File: src/rtl/ccc_addr_assign_if.sv
// Byte stream from the target bus FSM, CSR address inputs and decoded CCC commit outputs.
// Single-cycle strobes; no backpressure: the decoder always accepts a presented byte.
interface ccc_addr_assign_if;
  logic       bus_start_i;
  logic       bus_stop_i;
  logic [7:0] rx_byte_i;
  logic       rx_byte_valid_i;
  logic       rx_is_addr_i;
  logic [6:0] static_addr_i;
  logic       static_addr_valid_i;
  logic [6:0] dyn_addr_i;
  logic       dyn_addr_valid_i;
  logic [6:0] virt_static_addr_i;
  logic       virt_static_addr_valid_i;
  logic [6:0] virt_dyn_addr_i;
  logic       virt_dyn_addr_valid_i;
  logic       ack_valid_o;
  logic       ack_o;
  logic [6:0] set_dasa_o;
  logic       set_dasa_valid_o;
  logic       set_dasa_virtual_device_o;
  logic       rstdaa_o;
  logic [6:0] newda_o;
  logic       set_newda_o;
  logic       set_newda_virtual_device_o;
  logic [7:0] rst_action_o;
  logic       rst_action_valid_o;

  modport slave (
    input  bus_start_i, bus_stop_i, rx_byte_i, rx_byte_valid_i, rx_is_addr_i,
    input  static_addr_i, static_addr_valid_i, dyn_addr_i, dyn_addr_valid_i,
    input  virt_static_addr_i, virt_static_addr_valid_i, virt_dyn_addr_i, virt_dyn_addr_valid_i,
    output ack_valid_o, ack_o, set_dasa_o, set_dasa_valid_o, set_dasa_virtual_device_o,
    output rstdaa_o, newda_o, set_newda_o, set_newda_virtual_device_o,
    output rst_action_o, rst_action_valid_o
  );

  modport master (
    output bus_start_i, bus_stop_i, rx_byte_i, rx_byte_valid_i, rx_is_addr_i,
    output static_addr_i, static_addr_valid_i, dyn_addr_i, dyn_addr_valid_i,
    output virt_static_addr_i, virt_static_addr_valid_i, virt_dyn_addr_i, virt_dyn_addr_valid_i,
    input  ack_valid_o, ack_o, set_dasa_o, set_dasa_valid_o, set_dasa_virtual_device_o,
    input  rstdaa_o, newda_o, set_newda_o, set_newda_virtual_device_o,
    input  rst_action_o, rst_action_valid_o
  );
endinterface

File: src/rtl/ccc_addr_assign.sv
// Target-side decoder for SETDASA/SETNEWDA/RSTDAA/RSTACT; all outputs registered, 1 cycle after the byte.
// No backpressure: every presented byte is consumed in the cycle it is valid.
module ccc_addr_assign #(
  parameter bit         VirtEn    = 1'b1,
  parameter logic [6:0] BcastAddr = 7'h7E
) (
  input logic clk_i,
  input logic rst_ni,
  ccc_addr_assign_if.slave bus
);

  localparam logic [7:0] CccRstdaa    = 8'h06;
  localparam logic [7:0] CccRstactBc  = 8'h2A;
  localparam logic [7:0] CccRstactDir = 8'h9A;
  localparam logic [7:0] CccSetdasa   = 8'h87;
  localparam logic [7:0] CccSetnewda  = 8'h88;

  typedef enum logic [3:0] {
    ST_IDLE, ST_BC_HDR, ST_CCC_CODE, ST_BC_DEF, ST_DIR_DEF,
    ST_DIR_SR, ST_DIR_ADDR, ST_DIR_DATA, ST_RSTDAA_V, ST_SKIP
  } state_e;

  state_e     state_q, state_d;
  logic [7:0] code_q, code_d;
  logic [7:0] def_q, def_d;
  logic       virt_q, virt_d;
  logic       arm_q, arm_d;
  logic       ack_vld_q, ack_vld_d, ack_q, ack_d;
  logic [6:0] dasa_q, dasa_d;
  logic       dasa_vld_q, dasa_vld_d, dasa_virt_q, dasa_virt_d;
  logic       rstdaa_q, rstdaa_d;
  logic [6:0] newda_q, newda_d;
  logic       newda_vld_q, newda_vld_d, newda_virt_q, newda_virt_d;
  logic [7:0] ra_q, ra_d;
  logic       ra_vld_q, ra_vld_d;

  logic [6:0] rx_addr;
  logic       rx_rnw, bcast_hdr, data_ok, main_hit, virt_hit;

  assign rx_addr   = bus.rx_byte_i[7:1];
  assign rx_rnw    = bus.rx_byte_i[0];
  assign bcast_hdr = bus.rx_is_addr_i && (bus.rx_byte_i == {BcastAddr, 1'b0});
  assign data_ok   = !rx_rnw && (rx_addr != 7'h00) && (rx_addr != BcastAddr);

  // Address match rules depend on which direct CCC is in flight.
  always_comb begin
    main_hit = 1'b0;
    virt_hit = 1'b0;
    case (code_q)
      CccSetdasa: begin
        main_hit = !rx_rnw && bus.static_addr_valid_i && (rx_addr == bus.static_addr_i)
                   && !bus.dyn_addr_valid_i;
        virt_hit = !rx_rnw && bus.virt_static_addr_valid_i && (rx_addr == bus.virt_static_addr_i)
                   && !bus.virt_dyn_addr_valid_i;
      end
      CccSetnewda: begin
        main_hit = !rx_rnw && bus.dyn_addr_valid_i && (rx_addr == bus.dyn_addr_i);
        virt_hit = !rx_rnw && bus.virt_dyn_addr_valid_i && (rx_addr == bus.virt_dyn_addr_i);
      end
      CccRstactDir: begin
        main_hit = bus.dyn_addr_valid_i && (rx_addr == bus.dyn_addr_i);
        virt_hit = bus.virt_dyn_addr_valid_i && (rx_addr == bus.virt_dyn_addr_i);
      end
      default: ;
    endcase
    virt_hit = virt_hit && VirtEn;
  end

  always_comb begin
    state_d      = state_q;
    code_d       = code_q;
    def_d        = def_q;
    virt_d       = virt_q;
    arm_d        = arm_q;
    ack_vld_d    = 1'b0;
    ack_d        = 1'b0;
    dasa_d       = dasa_q;
    dasa_vld_d   = 1'b0;
    dasa_virt_d  = 1'b0;
    rstdaa_d     = 1'b0;
    newda_d      = newda_q;
    newda_vld_d  = 1'b0;
    newda_virt_d = 1'b0;
    ra_d         = ra_q;
    ra_vld_d     = ra_vld_q;
    if (state_q == ST_RSTDAA_V) begin
      // Second half of RSTDAA (virtual device); a START seen here is honoured afterwards.
      rstdaa_d    = 1'b1;
      dasa_virt_d = 1'b1;
      dasa_d      = 7'h00;
      state_d     = bus.bus_start_i ? ST_BC_HDR : ST_IDLE;
    end else begin
      if (bus.bus_start_i) begin
        case (state_q)
          ST_IDLE:   state_d = ST_BC_HDR;
          ST_DIR_SR: state_d = ST_DIR_ADDR;
          default: begin
            state_d = ST_BC_HDR;
            arm_d   = 1'b0;
          end
        endcase
      end else begin
        case (state_q)
          ST_BC_HDR:
            if (bus.rx_byte_valid_i) state_d = bcast_hdr ? ST_CCC_CODE : ST_SKIP;
          ST_CCC_CODE:
            if (bus.rx_byte_valid_i) begin
              state_d = ST_SKIP;
              if (!bus.rx_is_addr_i) begin
                code_d = bus.rx_byte_i;
                case (bus.rx_byte_i)
                  CccRstdaa:               arm_d   = 1'b1;
                  CccRstactBc:             state_d = ST_BC_DEF;
                  CccRstactDir:            state_d = ST_DIR_DEF;
                  CccSetdasa, CccSetnewda: state_d = ST_DIR_SR;
                  default: ;
                endcase
              end
            end
          ST_BC_DEF:
            if (bus.rx_byte_valid_i) begin
              state_d = ST_SKIP;
              if (!bus.rx_is_addr_i) begin
                ra_d     = bus.rx_byte_i;
                ra_vld_d = 1'b1;
              end
            end
          ST_DIR_DEF:
            if (bus.rx_byte_valid_i) begin
              state_d = bus.rx_is_addr_i ? ST_SKIP : ST_DIR_SR;
              def_d   = bus.rx_byte_i;
            end
          ST_DIR_ADDR:
            if (bus.rx_byte_valid_i) begin
              if (!bus.rx_is_addr_i) begin
                state_d = ST_SKIP;
              end else if (bcast_hdr) begin
                state_d = ST_CCC_CODE;
              end else begin
                ack_vld_d = 1'b1;
                ack_d     = main_hit || virt_hit;
                virt_d    = !main_hit;
                state_d   = (main_hit || virt_hit) ? ST_DIR_DATA : ST_DIR_SR;
              end
            end
          ST_DIR_DATA:
            // Direct RSTACT needs no data byte: commit on the cycle the ACK is seen.
            if (code_q == CccRstactDir) begin
              ra_d     = def_q;
              ra_vld_d = 1'b1;
              state_d  = ST_DIR_SR;
            end else if (bus.rx_byte_valid_i) begin
              state_d = ST_DIR_SR;
              if (bus.rx_is_addr_i) begin
                state_d = ST_SKIP;
              end else if (data_ok && code_q == CccSetdasa) begin
                dasa_d      = rx_addr;
                dasa_vld_d  = 1'b1;
                dasa_virt_d = virt_q;
              end else if (data_ok) begin
                newda_d      = rx_addr;
                newda_vld_d  = 1'b1;
                newda_virt_d = virt_q;
              end
            end
          default: ;
        endcase
      end
      if (bus.bus_stop_i) begin
        state_d = ST_IDLE;
        if (arm_d) begin
          rstdaa_d = 1'b1;
          dasa_d   = 7'h00;
          arm_d    = 1'b0;
          state_d  = VirtEn ? ST_RSTDAA_V : ST_IDLE;
        end
      end
    end
  end

  always_ff @(posedge clk_i or negedge rst_ni) begin
    if (!rst_ni) begin
      state_q      <= ST_IDLE;
      code_q       <= 8'h00;
      def_q        <= 8'h00;
      virt_q       <= 1'b0;
      arm_q        <= 1'b0;
      ack_vld_q    <= 1'b0;
      ack_q        <= 1'b0;
      dasa_q       <= 7'h00;
      dasa_vld_q   <= 1'b0;
      dasa_virt_q  <= 1'b0;
      rstdaa_q     <= 1'b0;
      newda_q      <= 7'h00;
      newda_vld_q  <= 1'b0;
      newda_virt_q <= 1'b0;
      ra_q         <= 8'h00;
      ra_vld_q     <= 1'b0;
    end else begin
      state_q      <= state_d;
      code_q       <= code_d;
      def_q        <= def_d;
      virt_q       <= virt_d;
      arm_q        <= arm_d;
      ack_vld_q    <= ack_vld_d;
      ack_q        <= ack_d;
      dasa_q       <= dasa_d;
      dasa_vld_q   <= dasa_vld_d;
      dasa_virt_q  <= dasa_virt_d;
      rstdaa_q     <= rstdaa_d;
      newda_q      <= newda_d;
      newda_vld_q  <= newda_vld_d;
      newda_virt_q <= newda_virt_d;
      ra_q         <= ra_d;
      ra_vld_q     <= ra_vld_d;
    end
  end

  assign bus.ack_valid_o                = ack_vld_q;
  assign bus.ack_o                      = ack_q;
  assign bus.set_dasa_o                 = dasa_q;
  assign bus.set_dasa_valid_o           = dasa_vld_q;
  assign bus.set_dasa_virtual_device_o  = dasa_virt_q && VirtEn;
  assign bus.rstdaa_o                   = rstdaa_q;
  assign bus.newda_o                    = newda_q;
  assign bus.set_newda_o                = newda_vld_q;
  assign bus.set_newda_virtual_device_o = newda_virt_q && VirtEn;
  assign bus.rst_action_o               = ra_q;
  assign bus.rst_action_valid_o         = ra_vld_q;

endmodule

File: src/flat_wrapper.sv
// flat-port wrapper written by rule: the top's interface ports become plain ports
module ccc_addr_assign_flat 
#(
  parameter bit         VirtEn    = 1'b1,
  parameter logic [6:0] BcastAddr = 7'h7E
)
  (clk_i, rst_ni, bus_bus_start_i, bus_bus_stop_i, bus_rx_byte_i, bus_rx_byte_valid_i, bus_rx_is_addr_i, bus_static_addr_i, bus_static_addr_valid_i, bus_dyn_addr_i, bus_dyn_addr_valid_i, bus_virt_static_addr_i, bus_virt_static_addr_valid_i, bus_virt_dyn_addr_i, bus_virt_dyn_addr_valid_i, bus_ack_valid_o, bus_ack_o, bus_set_dasa_o, bus_set_dasa_valid_o, bus_set_dasa_virtual_device_o, bus_rstdaa_o, bus_newda_o, bus_set_newda_o, bus_set_newda_virtual_device_o, bus_rst_action_o, bus_rst_action_valid_o);
  ccc_addr_assign_if bus_i ();
  input logic clk_i;
  input logic rst_ni;
  input wire logic [$bits(bus_i.bus_start_i)-1:0] bus_bus_start_i;
  input wire logic [$bits(bus_i.bus_stop_i)-1:0] bus_bus_stop_i;
  input wire logic [$bits(bus_i.rx_byte_i)-1:0] bus_rx_byte_i;
  input wire logic [$bits(bus_i.rx_byte_valid_i)-1:0] bus_rx_byte_valid_i;
  input wire logic [$bits(bus_i.rx_is_addr_i)-1:0] bus_rx_is_addr_i;
  input wire logic [$bits(bus_i.static_addr_i)-1:0] bus_static_addr_i;
  input wire logic [$bits(bus_i.static_addr_valid_i)-1:0] bus_static_addr_valid_i;
  input wire logic [$bits(bus_i.dyn_addr_i)-1:0] bus_dyn_addr_i;
  input wire logic [$bits(bus_i.dyn_addr_valid_i)-1:0] bus_dyn_addr_valid_i;
  input wire logic [$bits(bus_i.virt_static_addr_i)-1:0] bus_virt_static_addr_i;
  input wire logic [$bits(bus_i.virt_static_addr_valid_i)-1:0] bus_virt_static_addr_valid_i;
  input wire logic [$bits(bus_i.virt_dyn_addr_i)-1:0] bus_virt_dyn_addr_i;
  input wire logic [$bits(bus_i.virt_dyn_addr_valid_i)-1:0] bus_virt_dyn_addr_valid_i;
  output wire logic [$bits(bus_i.ack_valid_o)-1:0] bus_ack_valid_o;
  output wire logic [$bits(bus_i.ack_o)-1:0] bus_ack_o;
  output wire logic [$bits(bus_i.set_dasa_o)-1:0] bus_set_dasa_o;
  output wire logic [$bits(bus_i.set_dasa_valid_o)-1:0] bus_set_dasa_valid_o;
  output wire logic [$bits(bus_i.set_dasa_virtual_device_o)-1:0] bus_set_dasa_virtual_device_o;
  output wire logic [$bits(bus_i.rstdaa_o)-1:0] bus_rstdaa_o;
  output wire logic [$bits(bus_i.newda_o)-1:0] bus_newda_o;
  output wire logic [$bits(bus_i.set_newda_o)-1:0] bus_set_newda_o;
  output wire logic [$bits(bus_i.set_newda_virtual_device_o)-1:0] bus_set_newda_virtual_device_o;
  output wire logic [$bits(bus_i.rst_action_o)-1:0] bus_rst_action_o;
  output wire logic [$bits(bus_i.rst_action_valid_o)-1:0] bus_rst_action_valid_o;
  assign bus_i.bus_start_i = bus_bus_start_i;
  assign bus_i.bus_stop_i = bus_bus_stop_i;
  assign bus_i.rx_byte_i = bus_rx_byte_i;
  assign bus_i.rx_byte_valid_i = bus_rx_byte_valid_i;
  assign bus_i.rx_is_addr_i = bus_rx_is_addr_i;
  assign bus_i.static_addr_i = bus_static_addr_i;
  assign bus_i.static_addr_valid_i = bus_static_addr_valid_i;
  assign bus_i.dyn_addr_i = bus_dyn_addr_i;
  assign bus_i.dyn_addr_valid_i = bus_dyn_addr_valid_i;
  assign bus_i.virt_static_addr_i = bus_virt_static_addr_i;
  assign bus_i.virt_static_addr_valid_i = bus_virt_static_addr_valid_i;
  assign bus_i.virt_dyn_addr_i = bus_virt_dyn_addr_i;
  assign bus_i.virt_dyn_addr_valid_i = bus_virt_dyn_addr_valid_i;
  assign bus_ack_valid_o = bus_i.ack_valid_o;
  assign bus_ack_o = bus_i.ack_o;
  assign bus_set_dasa_o = bus_i.set_dasa_o;
  assign bus_set_dasa_valid_o = bus_i.set_dasa_valid_o;
  assign bus_set_dasa_virtual_device_o = bus_i.set_dasa_virtual_device_o;
  assign bus_rstdaa_o = bus_i.rstdaa_o;
  assign bus_newda_o = bus_i.newda_o;
  assign bus_set_newda_o = bus_i.set_newda_o;
  assign bus_set_newda_virtual_device_o = bus_i.set_newda_virtual_device_o;
  assign bus_rst_action_o = bus_i.rst_action_o;
  assign bus_rst_action_valid_o = bus_i.rst_action_valid_o;
  ccc_addr_assign #(.VirtEn(VirtEn), .BcastAddr(BcastAddr)) u_core (.clk_i(clk_i), .rst_ni(rst_ni), .bus(bus_i));
endmodule
File: config.mk
export PLATFORM = ihp-sg13g2
export DESIGN_NAME = ccc_addr_assign_flat
export DESIGN_NICKNAME = d
export VERILOG_FILES = /design/src/rtl/ccc_addr_assign_if.sv /design/src/rtl/ccc_addr_assign.sv /design/src/flat_wrapper.sv
export SDC_FILE = /design/constraint.sdc
export NUM_CORES = 1
export LEC_CHECK = 0
export BUFFER_PORTS_ARGS = -buffer_cell sg13g2_buf_2
export CORE_UTILIZATION = 55
export CTS_BUF_LIST = sg13g2_buf_16
export CTS_CLUSTER_DIAMETER = 200
export DETAILED_ROUTE_END_ITERATION = 8
export HOLD_SLACK_MARGIN = 0.08
export PLACE_DENSITY = 0.85
export SYNTH_ARGS = -nofsm -noshare
export SYNTH_HDL_FRONTEND = slang
export SYNTH_SLANG_ARGS = --single-unit
File: constraint.sdc
create_clock -name clk_i -period 1.8 [get_ports clk_i]
set_input_delay 0.18 -clock clk_i [delete_from_list [all_inputs] [get_ports clk_i]]
set_output_delay 0.18 -clock clk_i [all_outputs]
set_load 0.02 [all_outputs]
Word level (Yosys, flattened, before mapping) --
Index checks and enable logic that the tools add are counted.
Operators by class: reductions and logical operators 33, eq/ne operators 29, mux-type cells 92, bitwise logic cells 6
Operators with widths (number):
- 7-bit two-way mux | 9
- 4-bit two-way mux | 15
- 1-bit two-way mux | 57
- 8-bit == test (second input constant) | 7
- 7-bit == test | 4
- 8-bit two-way mux | 3
- 4-bit one-hot mux with 6 select lines | 1
- 5-bit by 4-bit inequality test with 1-bit output (second input constant) | 4
- 4-bit by 3-bit == test with 1-bit output (second input constant) | 4
- 1-bit logical AND | 16
- 8-bit one-hot mux with 2 select lines | 1
- 4-bit one-hot mux with 3 select lines | 1
- 6-bit AND reduction | 2
- 5-bit AND reduction | 2
- 9-bit nonzero test | 1
- 4-bit by 2-bit == test with 1-bit output (second input constant) | 2
- 8-bit by 3-bit == test with 1-bit output (second input constant) | 1
- 8-bit by 6-bit == test with 1-bit output (second input constant) | 1
- 8-bit AND reduction | 1
- 7-bit inequality test (second input constant) | 1
- 7-bit nonzero test | 1
- 1-bit NOT | 6
- 1-bit one-hot mux with 3 select lines | 2
- 4-bit by 1-bit == test with 1-bit output (second input constant) | 1
- other kinds (12) | 17
Word-level totals: register bits after elaboration 52, output and inout port bits 30, bits of input ports 46

Logic depth before layout (Yosys ltp) --
Gate-level depths: netlist of run 1.
depth in word-level cells 14, gate-level depth with buffers 8

Least setup slack after synthesis of run 1 --
Ideal clock, no wire load.
kind reg-to-reg, start register u_core.code_q[6], end register u_core.ra_q[0], in the netlist u_core.bus.rst_action_o[0], data required time 1678 ps, stages on the path, launching flop included 7, arrival time 1234 ps, period minus slack after synthesis 1356 ps, path slack 444 ps, path buffers 0, path through dfrbpq_1 or2_2 nor4_2 and2_1 a21oi_2 nor4_2 mux2_1
On the way: word-level cells in the longest chain between the ends 3
Ends and longest elaborated chain:
- from (decl) | line ccc_addr_assign.sv:24 | logic [7:0] code_q, code_d;
- from (signal assigned) | line ccc_addr_assign.sv:201 | code_q <= code_d;
- 8-bit == test | line ccc_addr_assign.sv:148 | if (code_q == CccRstactDir) begin
- 2-bit by 1-bit inequality test with 1-bit output (no source line)
- 6-bit AND reduction (no source line)
- to (signal assigned) | line ccc_addr_assign.sv:214 | ra_q <= ra_d;
- to (decl) | line ccc_addr_assign.sv:34 | logic [7:0] ra_q, ra_d;
Every way passes these cells. A chain may end at the register's enable or synchronous reset.

Worst setup path after layout of run 1 --
start register u_core.state_q[0], end register u_core.newda_q[5], in the netlist u_core.bus.newda_o[5]
On the way: word-level cells in the longest chain between the ends 3
Ends and longest elaborated chain:
- from (decl) | line ccc_addr_assign.sv:23 | state_e state_q, state_d;
- from (signal assigned) | line ccc_addr_assign.sv:200 | state_q <= state_d;
- 4-bit == test | line ccc_addr_assign.sv:86 | if (state_q == ST_RSTDAA_V) begin
- 1-bit NOT (no source line)
- 8-bit AND reduction (no source line) (*)
- to (signal assigned) | line ccc_addr_assign.sv:211 | newda_q <= newda_d;
- to (decl) | line ccc_addr_assign.sv:32 | logic [6:0] newda_q, newda_d;
Every way passes the cells marked *; elsewhere a longest branch is shown, timed or not.

==> results_dict.tcl, run 1 <==
set metrics [dict create \
    cts-root-buf "buf_16" \
    syn_area_um2 5802 \
    finalCritPeriodShare_pct 85.57 \
    synth-seq-area-share_pct 43.90 \
    taps 0 \
    finalNonFillerCells 448 \
    cp.arrival_ns 1.58 \
    place_inst 435 \
    synth.distinct_cells 32 \
    hold_class "in -> async" \
    htree_levels 3 \
    syn-num-nets 384 \
    final_antenna_net_count 0 \
    vias 2889 \
    numClockSinks 52 \
    power-per-cell-area_nw_per_um2 498.9 \
    io_buffers 75 \
    worstSetupEndpointType "flop" \
    grt_pass1_vias 2879 \
    leakage_nw 245.3 \
    grt_max_degree 9 \
    fin_nets 492 \
    cts-buffers-inserted 9 \
    die_area_um2 18960 \
    synth_warnings 1 \
    drive_gt1_share_pct 20.76 \
    grt_antenna_before_repair 0 \
    max_clock_freq_mhz 649.3 \
    cp_data_required_time_ns 1.84 \
    viasPerCell 6.449 \
    die_w_um 137.7 \
    core-area_um2 10050 \
    post-dp-hpwl_um 10360 \
    drc 0 \
    setup_tns_ns 0 \
    multi_input_area_um2 2943 \
    metal3_length_um 5170 \
    ios 76 \
    fin_skew_ns 0.002921 \
    rsz0062_at_grt "no" \
    synth_seq_cells 52 \
    swShare_pct 19.52 \
    cts_buffer_depth 2 \
    cts_tree "done" \
    final_area_um2 7002 \
    hold_viol 0 \
    drtIter0Drc 262 \
    layout_min_cycle_time_ns 1.540 \
    cts_resized 0 \
    r2r_slack_ns 0.26 \
    power_frac_seq_pct 54.6 \
    routedWlPerCell_um 28.30 \
    clkPwrFrac_pct 30.6 \
    rr_worst_depth 7 \
    clkTransAtPathRegs_ns 0.02 \
    path_max_fanout 8 \
    syn_inst 338 \
    cp-start-kind "flop" \
    metal2Wirelength_um 6694 \
    reg2reg_from "u_core.state_q[0]" \
    grt_overflow 0 \
    cpPeakStageDelay_ns 0.27 \
    die_h_um 137.7 \
    p_int_w 0.002811 \
    postCtsSetupRepairBufs 0 \
    drv_slew 0 \
    wl_metal4_um 799 \
    drv_fanout 0 \
    fp-row-count 26 \
    grt_pass1_wl_um 19450 \
    power_frac_comb_pct 14.7 \
    setup_viol 0 \
    grt_use_total_pct 9.080 \
    critical_path_class "reg -> reg" \
    cpMaxStageDelayCell "dfrbpq_1" \
    drt-pass1-iter-count 4 \
    max_slew_margin_pct 82.78 \
    r2r-end "u_core.bus.newda_o[5]" \
    seq_area_um2 2547 \
    ir_drop_mv 5.703 \
    status "completed" \
    clk_latency_ns 0.16 \
    n_fill_cell 436 \
    path_cells "nand2_1 > or2_1 > a21oi_1 > inv_1 > nor4_1 > buf_1 > mux2_1" \
    drt-total-wl_um 12680 \
    gp_congestion 0.5612 \
    placed_area_um2 6572 \
    p_sw_w 0.0006819 \
    fin_util_pct 69.68 \
    ctsHoldBuffers 0 \
    synth_flop_cell "dfrbpq_1" \
    cap_violations 0 \
    n_antenna_cell 0 \
    area_delta_synth_final_pct 20.67 \
    syn_avg_cell_area_um2 17.17 \
    start_util_pct 57.75 \
    tightest_slew_ns 0.4318 \
]
[synth_stat cells, types with 2 or more instances]
master    instances  share of area (%)
a21o_1            7                1.5
a21oi_1          10                1.6
a221oi_1          3               0.75
a22oi_1           7                1.3
and2_1           15                2.3
and4_1            3               0.75
buf_1             4               0.50
buf_2             7                1.1
buf_4             8                2.0
dfrbpq_1         52                 44
inv_1            19                1.8
mux2_1           43                 13
nand2_1          17                2.1
nand2b_1         12                1.9
nand3_1           3               0.47
nand3b_1          2               0.44
nand4_1           4               0.75
nor2_1           16                2.0
nor2b_1           8                1.3
nor3_1           11                1.7
nor4_1           11                2.1
nor4_2            4                1.5
o21ai_1          26                4.1
or2_1             7                1.1
or2_2             2               0.38
or3_1             2               0.44
xnor2_1          12                3.0
xor2_1           19                4.8
[cells by family (layout without fill, tap and decap cells)]
| group | Yosys count | in the layout | share of synthesized area [%] |
|---|---|---|---|
| mux | 44 | 44 | 13.79 |
| compound gates | 54 | 54 | 9.471 |
| xor+xnor | 31 | 31 | 7.755 |
| flops | 52 | 52 | 43.90 |
| simple gates | 119 | 119 | 19.70 |
| buf+inv | 38 | 148 | 5.379 |
[power groups by stage]
stage	Sequential, W	Clock [W]	Combinational (W)
6_report	0.00191	0.00107	0.000514
5_1_grt	0.00193	0.00112	0.000560
4_1_cts	0.00191	0.00108	0.000511
3_5_place_dp	0.00192	0	0.000508
3_3_place_gp	0.00191	0	0.000490
2_1_floorplan	0.00192	0	0.000313
[routing by layer]
metal	GRT usage [%]	part of all wire, %	up-vias
Metal5	0	0.10	-
Metal4	0.2682	6.3	2
Metal3	13.04	41	139
Metal2	24.52	53	1319
Metal1	-	-	1429
[area by class of cell]
class | instances | share of cell area, %
multi-input cells | 248 | 42.03
clock inverters | 4 | 0.3110
repair buffers | 116 | 13.97
clock buffers | 9 | 5.831
flip-flops and latches | 52 | 36.38
inverters | 19 | 1.477
[placed cells by master, fill, tap and decap left out, drive strengths merged]
| cell type | instances |
|---|---|
| nor2b | 8 |
| a21oi | 11 |
| or3 | 2 |
| buf | 125 |
| or4 | 1 |
| inv | 23 |
| nor4 | 15 |
| nand3 | 3 |
| o21ai | 26 |
| or2 | 9 |
| nor3 | 11 |
| nand4 | 4 |
| and4 | 3 |
| nor2 | 16 |
| nand3b | 2 |
| a21o | 7 |
| dfrbpq | 52 |
| nand2 | 17 |
| a22oi | 7 |
| a221oi | 3 |
| nand2b | 13 |
| and2 | 15 |
| xor2 | 19 |
| mux2 | 44 |
| xnor2 | 12 |
[through the flow]
step	worst slack (ns)	hold WS [ns]	total power [W]
after global routing	0.1319	0.2351	0.003601
after floorplan	0.4439	0.2626	0.002238
after detailed placement	0.2454	0.2849	0.002428
after global placement	0.3444	0.2752	0.002404
after CTS	0.2868	0.2328	0.003498
final	0.2598	0.2426	0.003493
[worst max-delay path, delay by kind of cell, from the launching register on]
| family | cells | cell delay, ns |
|---|---|---|
| AOI/OAI and AO/OA | 1 | 0.17 |
| buffers and inverters | 2 | 0.32 |
| and+or+nand+nor | 3 | 0.44 |
| muxes | 1 | 0.21 |
| DFF | 1 | 0.27 |
[how the worst max path moves through the flow]
stage / depth (start not counted) / slack (ns) / endpoint / start
finish: 7 / 0.26 / u_core.bus.newda_o[5] / u_core.state_q[0]
global route: 7 / 0.13 / u_core.bus.newda_o[5] / u_core.state_q[0]
CTS: 7 / 0.29 / u_core.bus.newda_o[1] / u_core.state_q[0]
detailed placement: 8 / 0.25 / u_core.bus.newda_o[5] / bus_rx_byte_valid_i
global placement: 8 / 0.34 / u_core.bus.newda_o[3] / bus_rx_byte_valid_i
floorplan: 6 / 0.44 / u_core.bus.rst_action_o[0] / u_core.code_q[6]
[registers in the layout (all words and copies together), names as in the netlist, 4 cells and up]
name / flops
u_core.state_q: 4
u_core.bus.rst_action_o: 8
u_core.bus.set_dasa_o: 7
u_core.def_q: 8
u_core.code_q: 8
u_core.bus.newda_o: 7
Note: power is estimated with default switching activity, not from simulation.
==> inputs of run 2 (changes only) <==
--- a/config.mk
+++ b/config.mk
@@ -6,6 +6,7 @@
 export NUM_CORES = 1
 export LEC_CHECK = 0
 export BUFFER_PORTS_ARGS = -buffer_cell sg13g2_buf_2
+export CAP_MARGIN = 20
 export CORE_UTILIZATION = 55
 export CTS_BUF_LIST = sg13g2_buf_16
 export CTS_CLUSTER_DIAMETER = 200
==> constraint.sdc (replaced) <==
create_clock -name clk_i -period 1.68 [get_ports clk_i]
set_input_delay 0.168 -clock clk_i [delete_from_list [all_inputs] [get_ports clk_i]]
set_output_delay 0.168 -clock clk_i [all_outputs]
set_load 0.02 [all_outputs]
==> run 2 against run 1 <==
Effect of this change: clock power rose by 7%; worst hold slack improved by 0.0035 ns; first-iteration DRC count fell by 30%; clock skew fell by 0.0013 ns; power rose by 6.9%; sequential cell count did not move; die area did not move; global-route usage barely moved; register-to-register slack got worse by 0.06 ns; maximum frequency rose by 4.0%.
==> results_dict.tcl, run 2 (synthesized netlist as in run 1, its figures left out) <==
set metrics [dict create \
    die_h_um 137.7 \
    cp-start-kind "flop" \
    final_antenna_net_count 0 \
    fin_util_pct 69.72 \
    fin_nets 490 \
    grt_max_degree 9 \
    cp_data_required_time_ns 1.72 \
    setup_tns_ns 0 \
    grt_pass1_wl_um 19530 \
    status "completed" \
    cap_violations 0 \
    clkTransAtPathRegs_ns 0.02 \
    start_util_pct 57.75 \
    hp-start "bus_bus_stop_i" \
    gr-usage-metal3_pct 13.29 \
    gp_congestion 0.5553 \
    cts-buffers-inserted 9 \
    rr_worst_depth 6 \
    drc 0 \
    taps 0 \
    drtIter0Drc 184 \
    placed_area_um2 6575 \
    routedWlPerCell_um 28.05 \
    hold_class "in -> reg" \
    setup_viol 0 \
    leakage_nw 241.5 \
    drv_fanout 0 \
    wl_metal4_um 670 \
    r2r_slack_ns 0.20 \
    n_fill_cell 453 \
    drive_gt1_share_pct 21.30 \
    grt_overflow 0 \
    layout_min_cycle_time_ns 1.482 \
    cp.arrival_ns 1.52 \
    cts_resized 0 \
    die_area_um2 18960 \
    fp-row-count 26 \
    setup_ws_ns 0.1984 \
    ios 76 \
    hold_ws_ns 0.2461 \
    metal3_length_um 5197 \
    max_clock_freq_mhz 675.0 \
    grt_antenna_before_repair 0 \
    fin_skew_ns 0.001637 \
    io_buffers 75 \
    grt.busiest_layer "Metal2" \
    tightest_slew_ns 0.3726 \
    power-per-cell-area_nw_per_um2 532.8 \
    worstSetupEndpointType "flop" \
    area_delta_synth_final_pct 20.73 \
    post-dp-hpwl_um 10050 \
    ir_drop_mv 5.997 \
    max_slew_margin_pct 85.14 \
    path_max_fanout 8 \
    finalCritPeriodShare_pct 88.19 \
    grt_use_total_pct 9.101 \
    cts-root-buf "buf_16" \
    numClockSinks 52 \
    place_ws_ns 0.2269 \
    drv_slew 0 \
    cts_tree "done" \
    holdPathEnd "u_core.state_q[3]" \
    viasPerCell 6.404 \
    ctsHoldBuffers 0 \
    cts_buffer_depth 2 \
    multi_input_area_um2 2943 \
    grt_pass1_vias 2893 \
    vias 2856 \
    drt-total-wl_um 12510 \
    clk_latency_ns 0.16 \
    worstHoldPathCells 3 \
    grt.metal4_usage_pct 0.4144 \
    grt_use_metal2_pct 24.13 \
    critical_path_class "reg -> reg" \
    rsz0062_at_grt "no" \
    final_cell_mix "76 x buf_2, 52 x dfrbpq_1, 43 x mux2_1" \
    hold_viol 0 \
    reg2reg_from "u_core.state_q[0]" \
    drt-pass1-iter-count 5 \
    final_area_um2 7005 \
    htree_levels 3 \
    postCtsSetupRepairBufs 0 \
    die_w_um 137.7 \
    n_antenna_cell 0 \
    layout_commonest_cell "buf_2" \
    seq_area_um2 2547 \
    metal2Wirelength_um 6644 \
    core-area_um2 10050 \
    r2r-end "u_core.virt_q" \
]
## run 2: changes by cell type in the layout (fill, tap and decap cells not counted)
cell	previous run	this run
buf_2	75	76
buf_8	0	1
buf_1	41	37
## run 2: power breakdown
part	internal, W	switching [W]	total (W)
sequential	0.00196	0.0000813	0.00204
clock	0.000785	0.000352	0.00114
combinational	0.000267	0.000287	0.000554
## run 2: worst max-delay path: stages (launching register included)
cell	delay, ns
dfrbpq_1	0.22
buf_1	0.17
buf_1	0.13
nor4_1	0.35
nand3_1	0.21
inv_1	0.10
mux2_1	0.17
## run 2: area by class of cell
| class | instances | area share [%] |
|---|---|---|
| clock inverters | 4 | 0.3108 |
| repair buffers | 114 | 14.01 |
| flip-flops and latches | 52 | 36.36 |
| inverters | 19 | 1.476 |
| clock buffers | 9 | 5.828 |
| multi-input cells | 248 | 42.01 |
## run 2: worst max-delay path by stage
stage / endpoint / cells past startpoint / from
global route: u_core.virt_q / 6 / u_core.state_q[0]
floorplan: u_core.bus.rst_action_o[0] / 6 / u_core.code_q[6]
CTS: u_core.bus.rst_action_o[2] / 7 / u_core.code_q[6]
finish: u_core.virt_q / 6 / u_core.state_q[0]
global placement: u_core.bus.rst_action_o[4] / 7 / u_core.code_q[6]
detailed placement: u_core.bus.newda_o[1] / 8 / bus_rx_byte_valid_i
## run 2: stage by stage
stage                     total power [W]  instances
final                            0.003733        446
after detailed placement         0.002601        433
after global placement           0.002578        433
after global routing             0.003851        446
after CTS                        0.003741        446
after floorplan                  0.002398        338
## run 2: layer usage
layer	share of wire, %	vias to the layer above
Metal5	0	-
Metal4	5.4	0
Metal3	42	129
Metal2	53	1305
Metal1	-	1422
==> inputs of run 3 (changes only) <==
--- a/config.mk
+++ b/config.mk
@@ -7,12 +7,15 @@
 export LEC_CHECK = 0
 export BUFFER_PORTS_ARGS = -buffer_cell sg13g2_buf_2
 export CAP_MARGIN = 20
-export CORE_UTILIZATION = 55
+export CELL_PAD_IN_SITES_DETAIL_PLACEMENT = 1
+export CELL_PAD_IN_SITES_GLOBAL_PLACEMENT = 1
+export CORE_ASPECT_RATIO = 0.6
+export CORE_UTILIZATION = 44
 export CTS_BUF_LIST = sg13g2_buf_16
 export CTS_CLUSTER_DIAMETER = 200
 export DETAILED_ROUTE_END_ITERATION = 8
 export HOLD_SLACK_MARGIN = 0.08
-export PLACE_DENSITY = 0.85
+export PLACE_DENSITY = 0.86
 export SYNTH_ARGS = -nofsm -noshare
 export SYNTH_HDL_FRONTEND = slang
 export SYNTH_SLANG_ARGS = --single-unit
==> run 3 against run 2 <==
Effect of this change: combinational power up 3%; clock power about the same; register-to-register slack worse by 0.097 ns; utilization down 15 points; sequential power about the same; maximum frequency down 6.1%; clock-buffer cell count unchanged; via count down 1.8%; die area up 20%; clock skew about the same; worst hold slack worse by 0.0033 ns; critical endpoint is now u_core.state_q[1].
==> results_dict.tcl, run 3 (synthesized netlist as in run 1, its figures left out) <==
set metrics [dict create \
    cpMaxStageDelayCell "a221oi_1" \
    hold_ws_ns 0.2428 \
    p_total_w 0.003764 \
    start_util_pct 45.14 \
    power_frac_comb_pct 15.2 \
    rr_worst_depth 8 \
    numClockSinks 52 \
    worstHoldPathCells 3 \
    p_int_w 0.003013 \
    path_cells "buf_1 > buf_1 > or2_1 > nor3_1 > nor3_2 > a221oi_1 > o21ai_1 > nand3_1" \
    fin_skew_ns 0.001618 \
    cp.arrival_ns 1.61 \
    critical_path_class "reg -> reg" \
    swShare_pct 19.96 \
    setup_viol 0 \
    clkTransAtPathRegs_ns 0.02 \
    die_area_um2 22710 \
    layout_min_cycle_time_ns 1.578 \
    grt_pass1_vias 3167 \
    postCtsSetupRepairBufs 0 \
    cp-start-kind "flop" \
    taps 0 \
    grt_antenna_before_repair 0 \
    vias 2805 \
    gp_congestion 0.5751 \
    drc 0 \
    n_antenna_cell 0 \
    final_cell_mix "80 x buf_2, 52 x dfrbpq_1, 43 x mux2_1" \
    clkPwrFrac_pct 30.5 \
    drt-pass1-iter-count 4 \
    drive_gt1_share_pct 22.15 \
    drt-total-wl_um 14340 \
    cts-root-buf "buf_16" \
    core-area_um2 12850 \
    drv_fanout 0 \
    cts_resized 0 \
    drv_slew 0 \
    grt_max_degree 9 \
    hold_viol 0 \
    path_delay_family "simple AND/OR/NAND/NOR gates" \
    grt_pass1_wl_um 22280 \
    grt_use_total_pct 8.612 \
    power-per-cell-area_nw_per_um2 536.9 \
    htree_levels 3 \
    cts_tree "done" \
    post-dp-hpwl_um 11660 \
    cap_violations 0 \
    area_delta_synth_final_pct 20.83 \
    max_slew_margin_pct 84.09 \
    path_max_fanout 7 \
    layout_commonest_cell "buf_2" \
    worstSetupEndpointType "flop" \
    fin_util_pct 54.55 \
    final_antenna_net_count 0 \
    crit_buf_inv 2 \
    io_buffers 75 \
    grt_overflow 0 \
    ios 76 \
    max_clock_freq_mhz 633.5 \
    fp-row-count 23 \
    leakage_nw 365.1 \
    ctsHoldBuffers 0 \
    power_frac_seq_pct 54.3 \
    path_depth 8 \
    cts_buffer_depth 2 \
    die_w_um 183.3 \
    p_sw_w 0.0007515 \
    hold_class "in -> reg" \
    die_h_um 124.0 \
    finalCritPeriodShare_pct 93.96 \
    clk_latency_ns 0.16 \
    cts-buffers-inserted 9 \
    status "completed" \
    setup_tns_ns 0 \
    viasPerCell 6.275 \
    tightest_slew_ns 0.3990 \
    fin_nets 491 \
    cpPeakStageDelay_ns 0.25 \
    ir_drop_mv 8.915 \
    routedWlPerCell_um 32.09 \
    cpMostUsedCell "buf_1" \
    drtIter0Drc 146 \
    cp_data_required_time_ns 1.72 \
]
## run 3: changes by cell type in the layout (fill, tap and decap cells not counted), sizes merged
cell  previous run  this run
buf            123       124
## run 3: routing by layer
layer   GRT usage, %  vias to the layer above  wire [um]  share of wire (%)
Metal1             -                     1423          -                  -
Metal2         20.08                     1350       7215                 50
Metal3         14.76                       32       6977                 49
Metal4        0.1586                        0        148                1.0
Metal5             0                        -          0                  0
## run 3: cell type report
class / count / area [um^2]
fill: 861 / 5842
multi-input combinational: 248 / 2950
sequential: 52 / 2547
timing repair buffer: 115 / 979.8
clock buffer: 9 / 408.2
inverter: 19 / 103.4
clock inverter: 4 / 21.77
## run 3: path summary, 6_finish.rpt
kind	endpoint	startpoint	slack, ns
setup / recovery	u_core.state_q[1]	u_core.state_q[0]	0.10
hold / removal	u_core.code_q[7]	bus_rx_byte_i[7]	0.24
setup reg to reg	u_core.state_q[1]	u_core.state_q[0]	0.10
hold reg to reg	u_core.def_q[4]	u_core.def_q[4]	0.29
max in group asynchronous	u_core.state_q[1]	rst_ni	0.93
min in group asynchronous	u_core.bus.newda_o[6]	rst_ni	0.26
## run 3: power by group through the flow
stage | sequential, W | clock (W) | combinational [W]
2_1_floorplan | 0.00206 | 0 | 0.000336
3_3_place_gp | 0.00205 | 0 | 0.000541
5_1_grt | 0.00206 | 0.00121 | 0.000625
6_report | 0.00205 | 0.00115 | 0.000571
3_5_place_dp | 0.00205 | 0 | 0.000566
4_1_cts | 0.00205 | 0.00117 | 0.000570
## run 3: metrics by stage
step           cell area (um^2)  instances  worst slack, ns
2_1_floorplan              5802        338           0.3239
3_3_place_gp               6574        434           0.1789
3_5_place_dp               6574        434           0.1117
4_1_cts                    7004        447           0.1502
5_1_grt                    7011        447         -0.01604
6_report                   7011        447           0.1015
## run 3: worst min-delay path, stage by stage
cell	delay, ns
buf_2	0.10
nand2_1	0.05
o21ai_1	0.05
